$ cat src/rtl/wb_stage.sv
// Write-back stage: MEM/WB pipeline register, load extraction/extension and write-back select,
// driving the register-bank write port plus a sticky halt flag and a retired-instruction counter.
module wb_stage #(
  parameter int NB_DATA = 32,
  parameter int NB_PC   = 32,
  parameter int NB_REG  = 5,
  parameter int NB_CNT  = 32
) (
  input  logic               i_clock,
  input  logic               i_WB_reset,
  input  logic               i_WB_enable,
  input  logic               i_WB_flush,
  input  logic               i_WB_valid,
  input  logic               i_WB_reg_write,
  input  logic               i_WB_mem_to_reg,
  input  logic               i_WB_link,
  input  logic               i_WB_byte_en,
  input  logic               i_WB_halfword_en,
  input  logic               i_WB_word_en,
  input  logic               i_WB_unsigned,
  input  logic [1:0]         i_WB_byte_offset,
  input  logic [NB_DATA-1:0] i_WB_mem_data,
  input  logic [NB_DATA-1:0] i_WB_alu_result,
  input  logic [NB_PC-1:0]   i_WB_pc,
  input  logic [NB_REG-1:0]  i_WB_write_reg,
  input  logic               i_WB_halt,
  output logic [NB_DATA-1:0] o_WB_write_data,
  output logic [NB_REG-1:0]  o_WB_write_reg,
  output logic               o_WB_reg_write,
  output logic               o_WB_halt,
  output logic [NB_CNT-1:0]  o_WB_retired
);

  logic               valid_reg;
  logic               reg_write_reg;
  logic               mem_to_reg_reg;
  logic               link_reg;
  logic               byte_en_reg;
  logic               halfword_en_reg;
  logic               word_en_reg;
  logic               unsigned_reg;
  logic [1:0]         byte_offset_reg;
  logic [NB_DATA-1:0] mem_data_reg;
  logic [NB_DATA-1:0] alu_result_reg;
  logic [NB_PC-1:0]   pc_reg;
  logic [NB_REG-1:0]  write_reg_reg;
  logic               halt_reg;
  logic               halt_flag_reg;
  logic [NB_CNT-1:0]  retired_reg;

  always_ff @(posedge i_clock or negedge i_WB_reset) begin
    if (!i_WB_reset) begin
      valid_reg       <= 1'b0;
      reg_write_reg   <= 1'b0;
      mem_to_reg_reg  <= 1'b0;
      link_reg        <= 1'b0;
      byte_en_reg     <= 1'b0;
      halfword_en_reg <= 1'b0;
      word_en_reg     <= 1'b0;
      unsigned_reg    <= 1'b0;
      byte_offset_reg <= 2'b00;
      mem_data_reg    <= '0;
      alu_result_reg  <= '0;
      pc_reg          <= '0;
      write_reg_reg   <= '0;
      halt_reg        <= 1'b0;
      halt_flag_reg   <= 1'b0;
      retired_reg     <= '0;
    end else if (!halt_flag_reg) begin
      // Once a HALT has retired the stage is frozen until reset.
      if (i_WB_flush) begin
        valid_reg     <= 1'b0;
        reg_write_reg <= 1'b0;
        halt_reg      <= 1'b0;
      end else if (i_WB_enable) begin
        valid_reg       <= i_WB_valid;
        reg_write_reg   <= i_WB_reg_write;
        mem_to_reg_reg  <= i_WB_mem_to_reg;
        link_reg        <= i_WB_link;
        byte_en_reg     <= i_WB_byte_en;
        halfword_en_reg <= i_WB_halfword_en;
        word_en_reg     <= i_WB_word_en;
        unsigned_reg    <= i_WB_unsigned;
        byte_offset_reg <= i_WB_byte_offset;
        mem_data_reg    <= i_WB_mem_data;
        alu_result_reg  <= i_WB_alu_result;
        pc_reg          <= i_WB_pc;
        write_reg_reg   <= i_WB_write_reg;
        halt_reg        <= i_WB_halt;
        if (i_WB_valid) begin
          if (retired_reg != {NB_CNT{1'b1}}) begin
            retired_reg <= retired_reg + 1'b1;
          end
          if (i_WB_halt) begin
            halt_flag_reg <= 1'b1;
          end
        end
      end
    end
  end

  logic [7:0]         byte_sel;
  logic [15:0]        half_sel;
  logic [NB_DATA-1:0] load_value;
  logic [NB_DATA-1:0] pc_ext;

  always_comb begin
    byte_sel = mem_data_reg[7:0];
    case (byte_offset_reg)
      2'd1:    byte_sel = mem_data_reg[15:8];
      2'd2:    byte_sel = mem_data_reg[23:16];
      2'd3:    byte_sel = mem_data_reg[31:24];
      default: byte_sel = mem_data_reg[7:0];
    endcase
    half_sel   = byte_offset_reg[1] ? mem_data_reg[31:16] : mem_data_reg[15:0];
    load_value = mem_data_reg;
    // Word wins over halfword over byte; no size bit set behaves as a word load.
    if (word_en_reg || !(halfword_en_reg || byte_en_reg)) begin
      load_value = mem_data_reg;
    end else if (halfword_en_reg) begin
      load_value = {{(NB_DATA-16){~unsigned_reg & half_sel[15]}}, half_sel};
    end else begin
      load_value = {{(NB_DATA-8){~unsigned_reg & byte_sel[7]}}, byte_sel};
    end
  end

  generate
    if (NB_PC >= NB_DATA) begin : g_pc_trunc
      assign pc_ext = pc_reg[NB_DATA-1:0];
    end else begin : g_pc_zext
      assign pc_ext = {{(NB_DATA-NB_PC){1'b0}}, pc_reg};
    end
  endgenerate

  assign o_WB_write_data = link_reg ? pc_ext : (mem_to_reg_reg ? load_value : alu_result_reg);
  assign o_WB_write_reg  = write_reg_reg;
  // HALT retires without writing; r0 is hardwired.
  assign o_WB_reg_write  = valid_reg & reg_write_reg & ~halt_reg & (write_reg_reg != '0);
  assign o_WB_halt       = halt_flag_reg;
  assign o_WB_retired    = retired_reg;

endmodule

$ cat config.mk
export PLATFORM = ihp-sg13g2
export DESIGN_NAME = wb_stage
export DESIGN_NICKNAME = d
export VERILOG_FILES = /design/src/rtl/wb_stage.sv
export SDC_FILE = /design/constraint.sdc
export NUM_CORES = 1
export LEC_CHECK = 0
export BUFFER_PORTS_ARGS = -buffer_cell sg13g2_buf_2
export CAP_MARGIN = 5
export CORE_MARGIN = 25
export CORE_UTILIZATION = 50
export CTS_BUF_LIST = sg13g2_buf_4
export CTS_CLUSTER_DIAMETER = 120
export DETAILED_ROUTE_END_ITERATION = 12
export PLACE_DENSITY = 0.86
export SLEW_MARGIN = 20
export SYNTH_ARGS = -nofsm -noshare
export SYNTH_HDL_FRONTEND = slang
export SYNTH_SLANG_ARGS = --single-unit
export TNS_END_PERCENT = 30
$ cat constraint.sdc
create_clock -name i_clock -period 1.55 [get_ports i_clock]
set_input_delay 0 -clock i_clock [delete_from_list [all_inputs] [get_ports i_clock]]
set_output_delay 0 -clock i_clock [all_outputs]
set_load 0.02 [all_outputs]
[Word level (Yosys, flattened, before mapping)]
Cells that the tools add are included.
Cells by class
  add/sub/neg operators: 1
  multipliers: 0
  divide/modulo/power cells: 0
  $lt $le $gt $ge: 0
  equality and inequality tests: 4
  shift-type cells: 0
  multiplexer cells: 17
  bitwise gates (word level): 9
  reduce and logical (&&, ||, !) cells: 8
Operators by type and width (count)
  32-bit two-way mux: 4
  32-bit by 1-bit adder with 32-bit output, second input constant: 1
  32-bit != test, second input constant: 1
  8-bit one-hot mux with 3 select lines: 1
  16-bit two-way mux: 1
  1-bit two-way mux: 11
  1-bit AND: 5
  5-bit AND reduction: 1
  5-bit nonzero test: 1
  2-bit equality test, second input constant: 2
  1-bit inverter: 4
  3-bit AND reduction: 1
  2-bit by 1-bit equality test with 1-bit output, second input constant: 1
  1-bit logical OR: 2
  2-bit AND reduction: 1
  2-bit nonzero test: 1
  1-bit zero test: 1
Storage, ports and cells
  bits in registers: 145
  latch bits: 0
  RAM bits: 0
  bits in read-only memories: 0
  input bits: 116
  word-level logic and storage cells: 55
  memories: 0

[Longest topological paths before layout]
Gate-level depths: netlist of run 1.
  word-level depth: 7
  mapped depth: 8

[Worst setup path before layout of run 1]
OpenSTA, ideal clock, no wires.
  path kind: register -> register
  start point: register retired_reg[25] (netlist: o_WB_retired[25])
  end point: register retired_reg[2] (netlist: o_WB_retired[2])
  data arrival time: 1204 ps
  required time: 1423 ps
  path slack: 219 ps
  stages on the path, launching flop included: 7
  buffers on the path: 1
  clock period less this slack: 1331 ps
  cells stage by stage: dfrbpq_1 > nand4_1 > nor3_2 > nand4_1 > buf_4 > and2_1 > xor2_1
Between the ends
  word-level cells in the longest chain between the ends: 2
Ends and longest elaborated chain
  from (decl): line 49  | logic [NB_CNT-1:0] retired_reg;
  from (signal assigned): line 92  | retired_reg <= retired_reg + 1'b1;
  32-bit != test: line 91  | if (retired_reg != {NB_CNT{1'b1}}) begin
  5-bit AND reduction (no line)
Every way passes these cells.
A chain may end at the register's enable or synchronous reset.

[Worst setup path after layout of run 1]
  start point: register halfword_en_reg
  end point: output o_WB_write_data[25]
Between the ends
  word-level cells in the longest chain between the ends: 6
  elaborated cells on any way between the ends: 7
  those cells by class: mux: 4; reduce/logical: 3
Ends and longest elaborated chain
  from (decl): line 39  | logic halfword_en_reg;
  from (signal assigned): line 81  | halfword_en_reg <= i_WB_halfword_en;
  1-bit logical OR: line 118  | if (word_en_reg || !(halfword_en_reg || byte_en_reg)) begin
  1-bit zero test: line 118
  1-bit logical OR: line 118
  32-bit two-way mux *: line 118
  32-bit two-way mux * (2 in a row): line 135  | assign o_WB_write_data = link_reg ? pc_ext : (mem_to_reg_reg ? load_value : alu_result_reg);
  to (decl): line 27  | output logic [NB_DATA-1:0] o_WB_write_data,
Mark *: on every way between the ends. The rest lies on a longest branch, timed or not.

==> results by group, run 1 <==
Global route
  – Number of global-route vias before repair: between 6000 and 7000
  – First-pass GRT wire length: about 52000 um
  – Largest net degree at the start of global routing: 17
  – Gr ovfl total: 0
  – Total GRT Usage: 10.51%
  – Initial antenna violation count: 0

Detailed routing
  – Routed Antenna Nets: 0
  – Metal2 Wirelength: roughly 20000 um
  – 1st-pass router iterations: 5
  – Routed via count: approximately 6700
  – Metal3 wire len: about 14000 um
  – Routed Metal4 length: between 2000 and 3000 um
  – Drt drc: 0
  – Iteration-0 DRC count of the detailed router: about 570
  – Wirelength per Cell: 33.90 um
  – Post-DR vias/cell: 6.332
  – WL final: between 30000 and 40000 um
  – Top sig layer: Metal5

Clock tree
  – Clock Latency Late Sink: about 390 ps
  – Clock-pin slew on the worst setup and hold paths: about 40 ps
  – Root Driver: buf_4
  – Sink Count: about 150
  – Max clock buf depth: 3
  – Depth of the CTS H-tree: 5
  – CTS tree: built
  – CTS buffer count: a little under 50

STA
  – Final slew viol count: 0
  – Slew HR: around 86%
  – RSZ-0062 raised after global routing: yes
  – Setup TNS: -17.58 ps
  – Period Utilization, post-route: 100.7%
  – Max-fanout violation count: 1
  – Clock Skews: roughly 12 ps
  – Final Hold Violating Endpoints: 0
  – Pin slew with the least headroom to its limit: 358.3 ps
  – Setup slack after layout: -10.62 ps
  – Fmax achieved: between 0.6 and 0.7 GHz
  – Final setup vio count: 3
  – Fin Hold WS: around 170 ps
  – Min Tclk post-route: ~1600 ps

Status
  – Failing checks: max-fanout violations, negative setup slack
  – Status: complete, but fails checks

Placement
  – DPL Wire Length: 23950 um
  – GP Congestion: between 0.5 and 0.6
  – Buffers on Ports: ~190

Run
  – Max_cap viols: 0

Logic synthesis
  – Flops & latches, synth: 145
  – Top post-synthesis cells by area: dfrbpq_1, mux2_1, o21ai_1
  – Yosys warns: 1
  – Top-count cell post-synth: dfrbpq_1
  – Main synth FF type: dfrbpq_1
  – Top-area cell type share of the netlist area: a little under three fifths
  – Syn Inst Count: around 630
  – Synth top cells by count: dfrbpq_1, mux2_1, o21ai_1
  – Sequential share of the synthesized area: 56.16%
  – Syn_nets: about 750
  – Post-synth top area cell: dfrbpq_1
  – Cell variety after synth: 33
  – Cell area after synthesis: about 13000 sq um
  – Syn_area_per_cell: about 20 sq um

Die
  – Core box area: 24550 sq um
  – Die ar.: between 40000 and 50000 sq um
  – I/O pins: between 150 and 200
  – Width of the die: 209.1 um
  – Die Y: 209.1 um
  – Number of tapcells: 0
  – Starting Density: around half
  – Row count: approximately 40

Setup path
  – Startpoint Class: register
  – Worst-path fanout max: 6
  – Critical Path RT: roughly 1600 ps
  – Crit path DAT: between 1500 and 2000 ps
  – FF-to-FF setup slack: 110 ps
  – CP Class: register to primary output
  – Crit path capture type: primary output

Finish
  – Fill cell total of the finished layout: slightly below 1000
  – Final Util: 72.63%
  – Antenna Cells: 0
  – Synthesis-to-layout area growth: 40.95%
  – Layout cell share with drive strength beyond 1: around 28%
  – Layout net count: about 1200

Power and ir drop
  – Leak Pwr: approximately 0.6 uW
  – Worst vdd ir: approximately 0.0064 V
  – Pwr/cell area: around 460 nW/um^2

Worst hold path
  – Hold crit path type: primary input to register
[cell type report]
cell class	count	area, sq um	area share [%]
clock buffer	49	711.2	3.989
clock inverter	15	81.65	0.4579
inverter	15	81.65	0.4579
multi-input combinational	433	5285	29.64
sequential	145	7111	39.88
timing repair buffer	405	4560	25.57
[where the power goes]
group	switching (uW)	internal, uW	total, uW
combinational	352	441	793
sequential	56.0	5150	5200
clock	1040	1180	2220
[layer usage]
layer,GRT usage [%],vias up
Metal1,-,3189
Metal3,14.57,336
Metal4,0.5801,8
Metal2,28.46,3192
Metal5,0,-
[cells by family (layout without fill, tap and decap cells)]
kind of cell | after synthesis | count (layout) | synth area share, %
muxes | 112 | 112 | 16.22
xor gates and xnor gates | 21 | 21 | 2.410
buffers and inverters | 55 | 484 | 3.070
and+or+nand+nor | 192 | 192 | 13.87
AOI/OAI and AO/OA | 108 | 108 | 8.273
DFF | 145 | 145 | 56.16
[repair_timing]
action | CTS | global route
resized for setup | 24 | 33
endpoints found under the hold margin | 116 | 0
setup buffers | 2 | 5
hold buffers | 120 | 0
pin swaps | 2 | 8
setup endpoints to repair | 31 | 41
[through the flow]
step                      cell area, sq um  setup WS (ps)  power (uW)  instances
after floorplan                      12650          219.2        5483        633
after global placement               14750          209.4        5778        871
after detailed placement             14750          138.9        5791        871
after CTS                            17590         -4.630        8111       1057
after global routing                 17830         -119.3        8438       1062
final                                17830         -10.62        8217       1062
[critical path, stage by stage (launching register included)]
cell and delay [ps]:
dfrbpq_2 230, buf_2 120, nor2_1 50, or3_1 130
a221oi_1 130, nor2_2 150, buf_8 110, a21oi_1 110
buf_2 140
[worst paths after layout]
kind | from | end | cells after the start
min in group asynchronous | i_WB_reset | o_WB_retired[5] | 2
max reg2reg | o_WB_retired[2] | o_WB_retired[15] | 6
max | halfword_en_reg | o_WB_write_data[25] | 8
min | i_WB_pc[13] | pc_ext[13] | 3
min reg2reg | o_WB_retired[27] | o_WB_retired[27] | 1
max in group asynchronous | i_WB_reset | alu_result_reg[2] | 4
[cell usage in the layout, fill, tap and decap left out, types with 30 or more instances in the layout]
cell,instances
mux2_1,111
nand2_1,36
o21ai_1,47
inv_1,30
nand2b_1,36
buf_2,202
dlygate4sd3_1,120
buf_4,56
buf_1,69
dfrbpq_1,141
No activity file was read; power rests on OpenSTA's default activity.
==> run 2, diff against run 1 <==
- CORE_ASPECT_RATIO: not set -> 1.1
- clock period: 1.55 -> 1.8 ns (I/O delays scaled with it)
==> run 2 against run 1 <==
Effect of this change:
- the run ends with max-fanout violations unresolved
- non-clock buffer count fell by 22
- utilization fell by 1.5 points
- routed wire length fell by 2.7%
- largest cell class unchanged
==> results by group, run 2 (synthesized netlist as in run 1, its figures left out) <==
Setup path
  – Critical Path Source: halfword_en_reg
  – Startpoint Class: register
  – Top delay family on crit path: buffers and inverters
  – Critical Path RT: roughly 1800 ps
  – WP buf/inv: 4
  – Crit-path max cell delay: 250 ps
  – Max stage delay cell, worst path: dfrbpq_1
  – CP Class: register to primary output
  – Crit-path cells: nor2_1 > or2_1 > buf_2 > buf_2 > buf_1 > nand2_1 > a21oi_1 > buf_2
  – Crit path capture type: primary output
  – Worst-path fanout max: 8
  – Crit path DAT: around 1600 ps
  – CP endpoint: o_WB_write_data[26]
  – Reg2reg end: o_WB_retired[23]
  – Reg2reg path depth: 6
  – Levels on crit path: 8
  – Cell mode on critical path: buf_2
  – FF-to-FF setup slack: ~300 ps
  – RR Startpoint: o_WB_retired[14]

Finish
  – Fill cell total of the finished layout: around 1000
  – Flip-flop and latch area: roughly 7100 sq um
  – Synthesis-to-layout area growth: 38.12%
  – Multi-input gate area: ~5200 sq um
  – Layout cell share with drive strength beyond 1: a little over a quarter
  – Final Non-Filler Cells: between 1000 and 1500
  – Most frequent cells in the layout: buf_2, dfrbpq_1, dlygate4sd3_1
  – Layout net count: 1143
  – Most common cell after layout, fill and taps aside: buf_2
  – Antenna Cells: 0

Run
  – Max_cap viols: 0

Placement
  – Place WS: between 300 and 400 ps
  – Cell count after placement: about 860
  – DPL Wire Length: around 24000 um
  – GP Congestion: 0.5541
  – Buffers on Ports: about 190

STA
  – Setup slack after layout: about 160 ps
  – Period Utilization, post-route: between 90 and 100%
  – Setup TNS: 0 ps
  – Pin slew with the least headroom to its limit: 492.7 ps
  – Fmax achieved: 0.6082 GHz
  – Clock Skews: about 14 ps
  – Final slew viol count: 0
  – RSZ-0062 raised after global routing: no
  – Max-fanout violation count: 1
  – Slew HR: around four fifths
  – Min Tclk post-route: roughly 1600 ps
  – Final setup vio count: 0
  – Final Hold Violating Endpoints: 0

Clock tree
  – CTS tree: built
  – Depth of the CTS H-tree: 5
  – Clock-pin slew on the worst setup and hold paths: roughly 40 ps
  – Clock Latency Late Sink: around 390 ps
  – CTS buffer count: slightly below 50
  – Root Driver: buf_4
  – Sink Count: 145
  – Max clock buf depth: 3

Die
  – I/O pins: 187
  – Width of the die: about 200 um
  – Die ar.: approximately 44000 sq um
  – Number of tapcells: 0
  – Die Y: about 220 um
  – Row count: between 40 and 50
  – Core box area: about 25000 sq um
  – Starting Density: around half

Power and ir drop
  – P_sw: between 1000 and 1500 uW
  – Seq pwr share: between 60% and 70%
  – Worst vdd ir: ~0.011 V
  – Net Sw Frac: 17.36%
  – Int Pwr: 5801 uW
  – Clock share of power: between 20% and 30%
  – Power, Total: between 7000 and 8000 uW
  – Comb power frac: 9.1%
  – Pwr/cell area: about 400 nW/um^2
  – Leak Pwr: 0.6006 uW

Global route
  – Largest net degree at the start of global routing: 17
  – Number of global-route vias before repair: slightly below 7000
  – Gr ovfl total: 0
  – Initial antenna violation count: 0
  – First-pass GRT wire length: roughly 51000 um
  – Total GRT Usage: between 10% and 20%

Detailed routing
  – Drt drc: 0
  – Routed via count: ~6500
  – 1st-pass router iterations: 5
  – Post-DR vias/cell: 6.236
  – Iteration-0 DRC count of the detailed router: between 500 and 600
  – WL final: around 35000 um
  – Wirelength per Cell: 33.69 um
  – Metal2 Wirelength: 18030 um
  – Routed Metal4 length: ~3000 um
  – Metal3 wire len: between 10000 and 15000 um
  – Routed Antenna Nets: 0

Status
  – Status: complete, but fails checks
  – Failing checks: max-fanout violations

Worst hold path
  – Hold crit path type: primary input to register
-- run 2: how the worst min path moves through the flow --
stage | start | end | slack, ps | cells past startpoint
3_3_place_gp | i_WB_byte_en | byte_en_reg | 170 | 3
5_1_grt | i_WB_mem_data[17] | mem_data_reg[17] | 120 | 3
2_1_floorplan | i_WB_reset | alu_result_reg[0] | 100 | 0
6_report | i_WB_write_reg[2] | o_WB_write_reg[2] | 160 | 3
3_5_place_dp | i_WB_byte_en | byte_en_reg | 180 | 3
4_1_cts | i_WB_byte_en | byte_en_reg | 140 | 4
-- run 2: per-layer routing --
| metal | part of all wire (%) | track usage (%) |
|---|---|---|
| Metal2 | 51 | 26.94 |
| Metal3 | 40 | 14.80 |
| Metal4 | 8.5 | 1.626 |
| Metal5 | 0.15 | 0 |
-- run 2: worst min-delay path, delay by kind of cell --
| kind | cells | cell delay (ps) |
|---|---|---|
| buf+inv | 2 | 410 |
| mux | 1 | 80 |
-- run 2: final cells by class --
class                           instances  share of cell area (%)
Multi-Input combinational cell        433                   29.58
Timing Repair Buffer                  383                   24.76
Inverter                               15                  0.4673
Clock buffer                           49                   4.071
Clock inverter                         15                  0.4673
Sequential cell                       145                   40.65
-- run 2: power groups by stage --
stage | combinational, uW | sequential [uW] | clock (uW)
6_report | 638 | 4480 | 1910
5_1_grt | 682 | 4480 | 2070
4_1_cts | 621 | 4480 | 1900
3_5_place_dp | 457 | 4520 | 0
3_3_place_gp | 450 | 4520 | 0
2_1_floorplan | 211 | 4510 | 0
-- run 2: what timing repair did --
item / 4_1_cts / 5_1_grt
gates resized for setup: 0 / 10
hold buffers: 119 / 0
setup buffers: 0 / 1
endpoints found under the setup margin: 0 / 21
endpoints found under the hold margin: 118 / 0
-- run 2: metrics by stage --
| step | instance area, sq um | util, % | hold WS, ps |
|---|---|---|---|
| floorplan | 12650 | - | 95.57 |
| global placement | 14700 | 59.83 | 172.7 |
| detailed placement | 14700 | 59.83 | 181.0 |
| CTS | 17440 | 70.96 | 138.2 |
| global route | 17470 | 71.10 | 119.0 |
| finish | 17470 | 71.10 | 157.8 |
==> run 3, diff against run 2 <==
- CORE_ASPECT_RATIO: 1.1 -> not set
==> run 3 against run 2 <==
Effect of this change:
- the flow still finishes with violations (max-fanout violations)
- final cell count about the same
- sequential share of layout area up 0.17 points
- register-to-register slack got worse by 40 ps
- utilization shrank 0.22 points
- non-clock buffer count grew 1
- largest cell class unchanged
- largest power group unchanged
==> results by group, run 3 (synthesized netlist as in run 1, its figures left out) <==
Finish
  – Synthesis-to-layout area growth: 37.54%
  – Layout cell share with drive strength beyond 1: about 25%
  – Final instance area: 17400 sq um
  – Antenna Cells: 0
  – Most frequent cells in the layout: buf_2, dfrbpq_1, dlygate4sd3_1
  – Most common cell after layout, fill and taps aside: buf_2
  – Layout net count: between 1000 and 1500

Clock tree
  – Clock-pin slew on the worst setup and hold paths: roughly 50 ps
  – Max clock buf depth: 3
  – Root Driver: buf_4
  – CTS buffer count: 49
  – CTS tree: built
  – Sink Count: roughly 150
  – Setup repair bufs after CTS: 0
  – Depth of the CTS H-tree: 5
  – Clock Latency Late Sink: just under 400 ps

STA
  – Min Tclk post-route: ~1700 ps
  – Setup TNS: 0 ps
  – RSZ-0062 raised after global routing: no
  – Final Hold Violating Endpoints: 0
  – Setup slack after layout: approximately 130 ps
  – Period Utilization, post-route: between 90% and 100%
  – Pin slew with the least headroom to its limit: 320.5 ps
  – Final slew viol count: 0
  – Max-fanout violation count: 1
  – Fin Hold WS: around 160 ps
  – Slew HR: slightly below 90%
  – Fmax achieved: roughly 0.60 GHz
  – Clock Skews: ~11 ps
  – Final setup vio count: 0

Power and ir drop
  – Pwr/cell area: 403.5 nW/um^2
  – Leak Pwr: between 0.5 and 0.6 uW
  – Power, Total: approximately 7000 uW
  – Worst vdd ir: a little under 0.009 V

Setup path
  – Crit-path cells: buf_1 > buf_1 > buf_1 > nand2b_1 > o21ai_1 > a21oi_1 > buf_2
  – Crit path capture type: primary output
  – Critical Path RT: ~1800 ps
  – Crit-path max cell delay: approximately 230 ps
  – Max stage delay cell, worst path: dfrbpq_1
  – CP Class: register to primary output
  – Worst-path fanout max: 8
  – Top delay family on crit path: buffers and inverters
  – FF-to-FF setup slack: 260 ps
  – Startpoint Class: register
  – Crit path DAT: about 1700 ps
  – Cell mode on critical path: buf_1
  – WP buf/inv: 4

Placement
  – Buffers on Ports: 186
  – Area after DPL: approximately 15000 sq um
  – GP Congestion: about 0.58
  – DPL Wire Length: between 20000 and 25000 um
  – Place WS: ~350 ps

Global route
  – Initial antenna violation count: 0
  – Number of global-route vias before repair: about 6600
  – Total GRT Usage: between 10% and 20%
  – Largest net degree at the start of global routing: 17
  – Gr ovfl total: 0
  – First-pass GRT wire length: 50640 um

Detailed routing
  – Iteration-0 DRC count of the detailed router: between 400 and 500
  – Routed Metal4 length: ~2200 um
  – Wirelength per Cell: around 33 um
  – 1st-pass router iterations: 4
  – Routed Antenna Nets: 0
  – Post-DR vias/cell: 6.175
  – Routed via count: about 6400
  – Metal3 wire len: ~14000 um
  – Metal2 Wirelength: about 18000 um
  – WL final: between 30000 and 40000 um
  – Drt drc: 0

Run
  – Max_cap viols: 0

Die
  – Starting Density: just over 50%
  – Number of tapcells: 0
  – Die Y: about 210 um
  – Die ar.: 43710 sq um
  – I/O pins: 187
  – Core box area: around 25000 sq um
  – Row count: around 40
  – Width of the die: ~210 um

Status
  – Failing checks: max-fanout violations
  – Status: complete, but fails checks

Worst hold path
  – Hold crit path type: primary input to register
==> run 3: cell types whose count changed in the layout (fill, tap and decap cells not counted), sizes merged <==
cell and change:
dlygate4sd3 +1
==> run 3: worst register-to-register path: stages, from the launching register on <==
cell      delay, ps
dfrbpq_1        240
nand4_1         260
or4_1           270
a21oi_2         110
buf_1           190
nand4_1         210
xnor2_1         140
==> run 3: timing repair <==
item	4_1_cts	5_1_grt
hold endpoints to repair	126	0
gates resized for setup	0	6
setup endpoints to repair	0	18
hold buffers	120	0
==> run 3: path summary, 6_finish.rpt <==
check / cells after the start / from / to
setup / recovery: 7 / link_reg / o_WB_write_data[10]
hold / removal: 3 / i_WB_pc[22] / pc_ext[22]
setup reg to reg: 6 / o_WB_retired[4] / o_WB_retired[15]
hold reg to reg: 1 / o_WB_retired[27] / o_WB_retired[27]
max in group asynchronous: 5 / i_WB_reset / pc_ext[9]
min in group asynchronous: 3 / i_WB_reset / o_WB_retired[4]
==> run 3: layout make-up <==
class / instances / area, sq um
clock buffer: 49 / 711.2
inverter: 15 / 81.65
fill: 1017 / 7151
multi-input combinational: 433 / 5173
timing repair buffer: 384 / 4248
clock inverter: 15 / 81.65
sequential: 145 / 7103
==> run 3: metrics by stage <==
stage	cells	util, %
5_1_grt	1041	70.87
3_3_place_gp	857	59.59
2_1_floorplan	633	-
6_report	1041	70.87
3_5_place_dp	857	59.59
4_1_cts	1041	70.80
==> run 3: routing by layer <==
layer | part of all wire, % | GRT usage, % | up-vias
Metal5 | 0 | 0 | -
Metal4 | 6.5 | 1.091 | 0
Metal1 | - | - | 3150
Metal2 | 54 | 26.48 | 3015
Metal3 | 40 | 14.68 | 263
==> run 3: report_power, final <==
part	switching [uW]	internal, uW
registers	45.1	4430
clock network	885	1020
logic	286	353
